$ cat src/rtl/de_regfile_sb_if.sv
// Issue/writeback bundle for de_regfile_sb: the decoder drives the master side,
// the register file with scoreboard sits on the slave side.
interface de_regfile_sb_if #(
  parameter int unsigned DBITS     = 32,
  parameter int unsigned REGNOBITS = 5
);
  logic                 issue_valid;
  logic                 issue_wr;
  logic [REGNOBITS-1:0] issue_rd;
  logic [REGNOBITS-1:0] rs1;
  logic [REGNOBITS-1:0] rs2;
  logic                 rs1_used;
  logic                 rs2_used;
  logic                 wb_wr;
  logic [REGNOBITS-1:0] wb_rd;
  logic [DBITS-1:0]     wb_val;
  logic                 flush;
  logic [DBITS-1:0]     rs1_val;
  logic [DBITS-1:0]     rs2_val;
  logic                 stall;
  logic                 issue_fire;
  logic                 pending_any;

  modport master (
    output issue_valid, issue_wr, issue_rd, rs1, rs2, rs1_used, rs2_used,
    output wb_wr, wb_rd, wb_val, flush,
    input  rs1_val, rs2_val, stall, issue_fire, pending_any
  );

  modport slave (
    input  issue_valid, issue_wr, issue_rd, rs1, rs2, rs1_used, rs2_used,
    input  wb_wr, wb_rd, wb_val, flush,
    output rs1_val, rs2_val, stall, issue_fire, pending_any
  );
endinterface

$ cat src/rtl/de_regfile_sb.sv
// Decode-stage register file with a per-register in-flight writer scoreboard.
// Define DE_RF_BYPASS_EN to forward same-cycle writeback data and release the last pending writer.
module de_regfile_sb #(
  parameter int unsigned DBITS     = 32,
  parameter int unsigned REGWORDS  = 32,
  parameter int unsigned REGNOBITS = 5,
  parameter int unsigned CNTBITS   = 2
) (
  input logic            clk,
  input logic            reset,
  de_regfile_sb_if.slave bus
);

  localparam logic [CNTBITS-1:0] CntMax = '1;
  localparam logic [CNTBITS-1:0] CntOne = CNTBITS'(1);

  logic [DBITS-1:0]   regs_q [REGWORDS];
  logic [DBITS-1:0]   regs_d [REGWORDS];
  logic [CNTBITS-1:0] cnt_q  [REGWORDS];
  logic [CNTBITS-1:0] cnt_d  [REGWORDS];

  logic                wb_en;
  logic                wb_hit1, wb_hit2;
  logic                rs1_pend, rs2_pend;
  logic                rd_full;
  logic                stall;
  logic                fire;
  logic [REGWORDS-1:0] inc_vec, dec_vec;
  logic                pending_any;

  assign wb_en   = bus.wb_wr && (bus.wb_rd != '0);
  assign wb_hit1 = wb_en && (bus.wb_rd == bus.rs1);
  assign wb_hit2 = wb_en && (bus.wb_rd == bus.rs2);

  // Source operands and pending status, optionally seeing the in-progress writeback.
  always_comb begin
    rs1_pend    = cnt_q[bus.rs1] != '0;
    rs2_pend    = cnt_q[bus.rs2] != '0;
    bus.rs1_val = (bus.rs1 == '0) ? '0 : regs_q[bus.rs1];
    bus.rs2_val = (bus.rs2 == '0) ? '0 : regs_q[bus.rs2];
`ifdef DE_RF_BYPASS_EN
    if (wb_hit1) begin
      bus.rs1_val = bus.wb_val;
      if (cnt_q[bus.rs1] == CntOne) rs1_pend = 1'b0;
    end
    if (wb_hit2) begin
      bus.rs2_val = bus.wb_val;
      if (cnt_q[bus.rs2] == CntOne) rs2_pend = 1'b0;
    end
`endif
  end

  assign rd_full = cnt_q[bus.issue_rd] == CntMax;

  assign stall = bus.issue_valid &&
                 ((bus.rs1_used && rs1_pend) ||
                  (bus.rs2_used && rs2_pend) ||
                  (bus.issue_wr && rd_full));
  assign fire  = bus.issue_valid && !stall;

  assign bus.stall      = stall;
  assign bus.issue_fire = fire;

  // Register 0 never gets a counter event, so it can never become pending.
  always_comb begin
    inc_vec = '0;
    dec_vec = '0;
    for (int i = 1; i < int'(REGWORDS); i++) begin
      inc_vec[i] = fire && bus.issue_wr && (bus.issue_rd == REGNOBITS'(i));
      dec_vec[i] = bus.wb_wr && (bus.wb_rd == REGNOBITS'(i)) && (cnt_q[i] != '0);
    end
  end

  always_comb begin
    regs_d = regs_q;
    if (wb_en) regs_d[bus.wb_rd] = bus.wb_val;
  end

  // Simultaneous increment and decrement cancel; flush wins over a same-cycle issue.
  always_comb begin
    cnt_d = cnt_q;
    for (int i = 0; i < int'(REGWORDS); i++) begin
      if (bus.flush || (i == 0)) begin
        cnt_d[i] = '0;
      end else if (inc_vec[i] && !dec_vec[i]) begin
        if (cnt_q[i] != CntMax) cnt_d[i] = cnt_q[i] + CntOne;
      end else if (dec_vec[i] && !inc_vec[i]) begin
        cnt_d[i] = cnt_q[i] - CntOne;
      end
    end
  end

  always_ff @(posedge clk) begin
    if (reset) begin
      for (int i = 0; i < int'(REGWORDS); i++) begin
        regs_q[i] <= '0;
        cnt_q[i]  <= '0;
      end
    end else begin
      regs_q <= regs_d;
      cnt_q  <= cnt_d;
    end
  end

  always_comb begin
    pending_any = 1'b0;
    for (int i = 0; i < int'(REGWORDS); i++) begin
      pending_any = pending_any | (cnt_q[i] != '0);
    end
  end

  assign bus.pending_any = pending_any;

endmodule

$ cat src/flat_wrapper.sv
// flat-port wrapper written by rule: the top's interface ports become plain ports
module de_regfile_sb_flat 
#(
  parameter int unsigned DBITS     = 32,
  parameter int unsigned REGWORDS  = 32,
  parameter int unsigned REGNOBITS = 5,
  parameter int unsigned CNTBITS   = 2
)
  (clk, reset, bus_issue_valid, bus_issue_wr, bus_issue_rd, bus_rs1, bus_rs2, bus_rs1_used, bus_rs2_used, bus_wb_wr, bus_wb_rd, bus_wb_val, bus_flush, bus_rs1_val, bus_rs2_val, bus_stall, bus_issue_fire, bus_pending_any);
  de_regfile_sb_if #(.DBITS(DBITS), .REGNOBITS(REGNOBITS)) bus_i ();
  input logic clk;
  input logic reset;
  input wire logic [$bits(bus_i.issue_valid)-1:0] bus_issue_valid;
  input wire logic [$bits(bus_i.issue_wr)-1:0] bus_issue_wr;
  input wire logic [$bits(bus_i.issue_rd)-1:0] bus_issue_rd;
  input wire logic [$bits(bus_i.rs1)-1:0] bus_rs1;
  input wire logic [$bits(bus_i.rs2)-1:0] bus_rs2;
  input wire logic [$bits(bus_i.rs1_used)-1:0] bus_rs1_used;
  input wire logic [$bits(bus_i.rs2_used)-1:0] bus_rs2_used;
  input wire logic [$bits(bus_i.wb_wr)-1:0] bus_wb_wr;
  input wire logic [$bits(bus_i.wb_rd)-1:0] bus_wb_rd;
  input wire logic [$bits(bus_i.wb_val)-1:0] bus_wb_val;
  input wire logic [$bits(bus_i.flush)-1:0] bus_flush;
  output wire logic [$bits(bus_i.rs1_val)-1:0] bus_rs1_val;
  output wire logic [$bits(bus_i.rs2_val)-1:0] bus_rs2_val;
  output wire logic [$bits(bus_i.stall)-1:0] bus_stall;
  output wire logic [$bits(bus_i.issue_fire)-1:0] bus_issue_fire;
  output wire logic [$bits(bus_i.pending_any)-1:0] bus_pending_any;
  assign bus_i.issue_valid = bus_issue_valid;
  assign bus_i.issue_wr = bus_issue_wr;
  assign bus_i.issue_rd = bus_issue_rd;
  assign bus_i.rs1 = bus_rs1;
  assign bus_i.rs2 = bus_rs2;
  assign bus_i.rs1_used = bus_rs1_used;
  assign bus_i.rs2_used = bus_rs2_used;
  assign bus_i.wb_wr = bus_wb_wr;
  assign bus_i.wb_rd = bus_wb_rd;
  assign bus_i.wb_val = bus_wb_val;
  assign bus_i.flush = bus_flush;
  assign bus_rs1_val = bus_i.rs1_val;
  assign bus_rs2_val = bus_i.rs2_val;
  assign bus_stall = bus_i.stall;
  assign bus_issue_fire = bus_i.issue_fire;
  assign bus_pending_any = bus_i.pending_any;
  de_regfile_sb #(.DBITS(DBITS), .REGWORDS(REGWORDS), .REGNOBITS(REGNOBITS), .CNTBITS(CNTBITS)) u_core (.clk(clk), .reset(reset), .bus(bus_i));
endmodule
$ cat config.mk
export PLATFORM = asap7
export DESIGN_NAME = de_regfile_sb_flat
export DESIGN_NICKNAME = d
export VERILOG_FILES = /design/src/rtl/de_regfile_sb_if.sv /design/src/rtl/de_regfile_sb.sv /design/src/flat_wrapper.sv
export SDC_FILE = /design/constraint.sdc
export NUM_CORES = 2
export LEC_CHECK = 0
export BUFFER_PORTS_ARGS = -buffer_cell BUFx3_ASAP7_75t_R
export CAP_MARGIN = 20
export CORE_MARGIN = 1
export CORE_UTILIZATION = 31
export CORNER = BC
export CTS_BUF_LIST = BUFx8_ASAP7_75t_R
export CTS_CLUSTER_SIZE = 40
export DETAILED_ROUTE_END_ITERATION = 7
export GPL_TIMING_DRIVEN = 0
export PLACE_DENSITY = 0.55
export SLEW_MARGIN = 20
export SYNTH_ARGS = -nofsm -noshare
export SYNTH_HDL_FRONTEND = slang
export SYNTH_SLANG_ARGS = --single-unit
$ cat constraint.sdc
# times in ps, capacitances in fF
create_clock -name clk -period 340 [get_ports clk]
set_input_delay 34 -clock clk [delete_from_list [all_inputs] [get_ports clk]]
set_output_delay 34 -clock clk [all_outputs]
set_load 5 [all_outputs]
==> flow_metrics.py <==
metrics = {
    "outcome": {
        "status": "finished, violations left",
        "violations": "design-rule violations, negative setup slack",
    },
    "pwr": {
        "internal_power_w": 0.00803,
        "p_seq_share_pct": 41.0,
        "power.leakage_nw": 786,
        "switching_share_pct": 31.7,
        "clock_power_share_pct": 36.0,
        "ir_drop_uv": 3610,
        "powerDensity_nw_per_um2": 11100,
        "p_comb_share_pct": 22.9,
        "switching_power_w": 0.00372,
    },
    "finish": {
        "drive_above_1_share_pct": 47.1,
        "area_growth_syn_to_layout_pct": 11.3,
        "final_area_um2": 1060,
        "fillCellCount": 14900,
        "antenna_cells": 0,
        "ff_latch_area_um2": 308,
        "multi_input_area_um2": 549,
        "final_nets": 8774,
        "final_cell_count_no_fill": 9420,
    },
    "logic_synthesis": {
        "netlist_top_cells_count": "OA211x2, NAND2x1, DFFHQNx1",
        "yosysMostFrequentCell": "OA211x2",
        "synth_top_area_share_pct": 32.2,
        "yosysWarnings": 1,
        "ys_seq_area_share_pct": 32.2,
        "synth.largest_area_cell": "DFFHQNx1",
        "ys_types": 38,
        "synth_area_um2": 954,
        "avgSynthCellArea_um2": 0.117,
        "synth_area_leaders": "DFFHQNx1, OA211x2, NAND2x1",
        "synthesis.nets": 8206,
        "synthCells": 8146,
        "synth_ff_type": "DFFHQNx1",
        "ys_seq_elements": 1054,
        "async_flop_share_pct": 0,
    },
    "clock_tree": {
        "cts_tree": "built",
        "cts_num_sinks": 1054,
        "clock_path_buffers": 4,
        "cts.htree.levels": 4,
        "clkLatencyLatePin_ps": 99,
        "cts_buffers": 139,
        "cts_root_buf": "BUFx8",
        "clk_pin_slew_ps": 13,
    },
    "critical_path": {
        "worstPathRequired_ps": 306,
        "worstSetupEndpointType": "output port",
        "critical_path_class": "reg2out",
        "cp_max_fo": 5,
        "critical_path_arrival_ps": 340,
        "cp-start-kind": "register",
    },
    "global_routing": {
        "grt_usage_pct": 21.8,
        "grt_pass1_wl_um": 76700,
        "grt_max_degree": 14,
        "grt.overflow.total": 0,
        "grt_pass1_vias": 79100,
    },
    "floorplan": {
        "row_count": 205,
        "die_h_um": 57.5,
        "pin_count": 127,
        "die_w_um": 57.5,
        "initial_utilization_pct": 31.1,
        "core-area_um2": 3070,
        "die_area_um2": 3300,
    },
    "sta": {
        "fin_ws_ps": -34.3,
        "worst_pin_slew_ps": 132,
        "max_freq_mhz": 2670,
        "finalHoldViolCount": 0,
        "fin_crit_ps": 374,
        "relSlewSlack_pct": 58.6,
        "skew_ps": 5.14,
        "finalCritPeriodShare_pct": 110,
        "rsz0062_at_grt": "true",
        "final_max_slew_viol_count": 0,
        "setup_viol": 62,
    },
    "route": {
        "wl_per_cell_um": 6.76,
        "antenna_left": 0,
        "route.detailed.drc": 1,
        "firstDrtPassIters": 8,
        "drt_iter0_markers": 4667,
        "drt_wl_total_um": 63700,
        "num_vias": 106000,
        "avgViaCountPerCell": 11.3,
    },
    "run": {
        "cap_viol_max_count": 0,
    },
    "hold_path": {
        "worstHoldPathType": "in2reg",
    },
    "placement": {
        "port_buffers": 113,
        "dp.cells": 8876,
        "place.detailed.hpwl_um": 46800,
        "dpl_cell_area_um2": 982,
        "gp_congestion": 0.877,
        "dp_slack_ps": -103,
    },
}
-- critical path, stage by stage (launching register included) --
cell and delay [ps]:
DFFHQNx1 39, BUFx6f 15, BUFx6f 12, NAND3x1 7, OA211x2 25, OR4x1 26, AO21x1 16, AO21x1 18
AOI221x1 20, BUFx3 22, AND3x1 19, BUFx3 17
-- layout by cell type, fill, tap and decap left out, types with 14 or more instances in the layout --
| master | instances |
|---|---|
| OR4x1 | 17 |
| BUFx12f | 42 |
| NOR2x1 | 59 |
| BUFx2 | 808 |
| OA21x2 | 119 |
| AO22x1 | 16 |
| BUFx8 | 168 |
| AO21x1 | 499 |
| AOI21x1 | 16 |
| AO221x1 | 23 |
| BUFx4f | 58 |
| AND4x2 | 20 |
| AO32x1 | 25 |
| AND3x1 | 214 |
| OR3x1 | 540 |
| INVx1 | 728 |
| AND4x1 | 47 |
| AND2x2 | 67 |
| BUFx3 | 327 |
| NAND2x1 | 1422 |
| DFFHQNx2 | 78 |
| AND2x4 | 14 |
| OR3x2 | 14 |
| OAI21x1 | 16 |
| AO21x2 | 19 |
| DFFHQNx1 | 976 |
| OR2x2 | 257 |
| INVx2 | 26 |
| BUFx6f | 121 |
| OA211x2 | 1972 |
| NAND3x1 | 34 |
-- what timing repair did --
item,CTS,global route
hold buffers,142,0
pin swaps,133,49
cloned,0,7
gates resized for setup,639,157
setup buffers,122,48
hold endpoints to repair,220,0
endpoints found under the setup margin,66,65
-- registers in the layout (all words and copies together) (netlist names) --
name / flops
u_core.cnt_q: 62
u_core.regs_q: 992
-- cells by family after synthesis --
family	share of synthesized area, %
AO/OA/AOI/OAI	31.9
AND/OR/NAND/NOR	25.4
buffers and inverters	10.4
flip-flops	32.2
-- power by group through the flow --
stage                     Combinational [W]  Sequential [W]  Clock [W]
after floorplan                     0.00147         0.00496          0
after global placement              0.00230         0.00497          0
after detailed placement            0.00230         0.00497          0
after CTS                           0.00245         0.00483    0.00414
after global routing                0.00258         0.00482    0.00431
final                               0.00270         0.00482    0.00423
-- metal layers --
| layer | global-route usage, % | share of wire (%) | up-vias | routed length [um] |
|---|---|---|---|---|
| M1 | - | - | 29900 | - |
| M2 | 38.0 | 25 | 55000 | 16000 |
| M3 | 37.6 | 40 | 15400 | 25200 |
| M4 | 19.3 | 22 | 4744 | 13900 |
| M5 | 12.5 | 10 | 1181 | 6380 |
| M6 | 2.95 | 3.2 | 126 | 2030 |
| M7 | 0.283 | 0.33 | - | 208 |
-- path summary, 6_finish.rpt --
check | startpoint | end | slack, ps | depth (start not counted)
setup / recovery | u_core.cnt_q[48]$_SDFFE_PP0P_ | bus_issue_fire | -34 | 11
hold / removal | bus_wb_val[20] | u_core.regs_q[692]$_SDFFE_PP0P_ | 12 | 5
setup reg to reg | u_core.cnt_q[48]$_SDFFE_PP0P_ | u_core.cnt_q[15]$_SDFFE_PP0P_ | 13 | 14
hold reg to reg | u_core.cnt_q[21]$_SDFFE_PP0P_ | u_core.cnt_q[21]$_SDFFE_PP0P_ | 54 | 2
-- per-stage QoR --
step / utilization, % / hold WS, ps / total power (W) / setup TNS, ps
2_1_floorplan: - / 48.1 / 0.00643 / 0
3_3_place_gp: 32.0 / 52.0 / 0.00727 / -4021
3_5_place_dp: 32.0 / 53.0 / 0.00727 / -3990
4_1_cts: 34.3 / 1.49 / 0.0114 / -277
5_1_grt: 34.6 / 8.81 / 0.0117 / -201
6_report: 34.6 / 12.2 / 0.0118 / -689
-- area by class of cell --
| cell class | instances | area share, % |
|---|---|---|
| clock inverters | 62 | 0.306 |
| inverters | 701 | 2.90 |
| flip-flops and latches | 1054 | 29.0 |
| well taps | 617 | 1.69 |
| clock buffers | 168 | 2.77 |
| plain buffers | 930 | 7.89 |
| multi-input cells | 5458 | 51.7 |
| repair buffers | 430 | 3.72 |
Power figures use the tool's default switching activity.
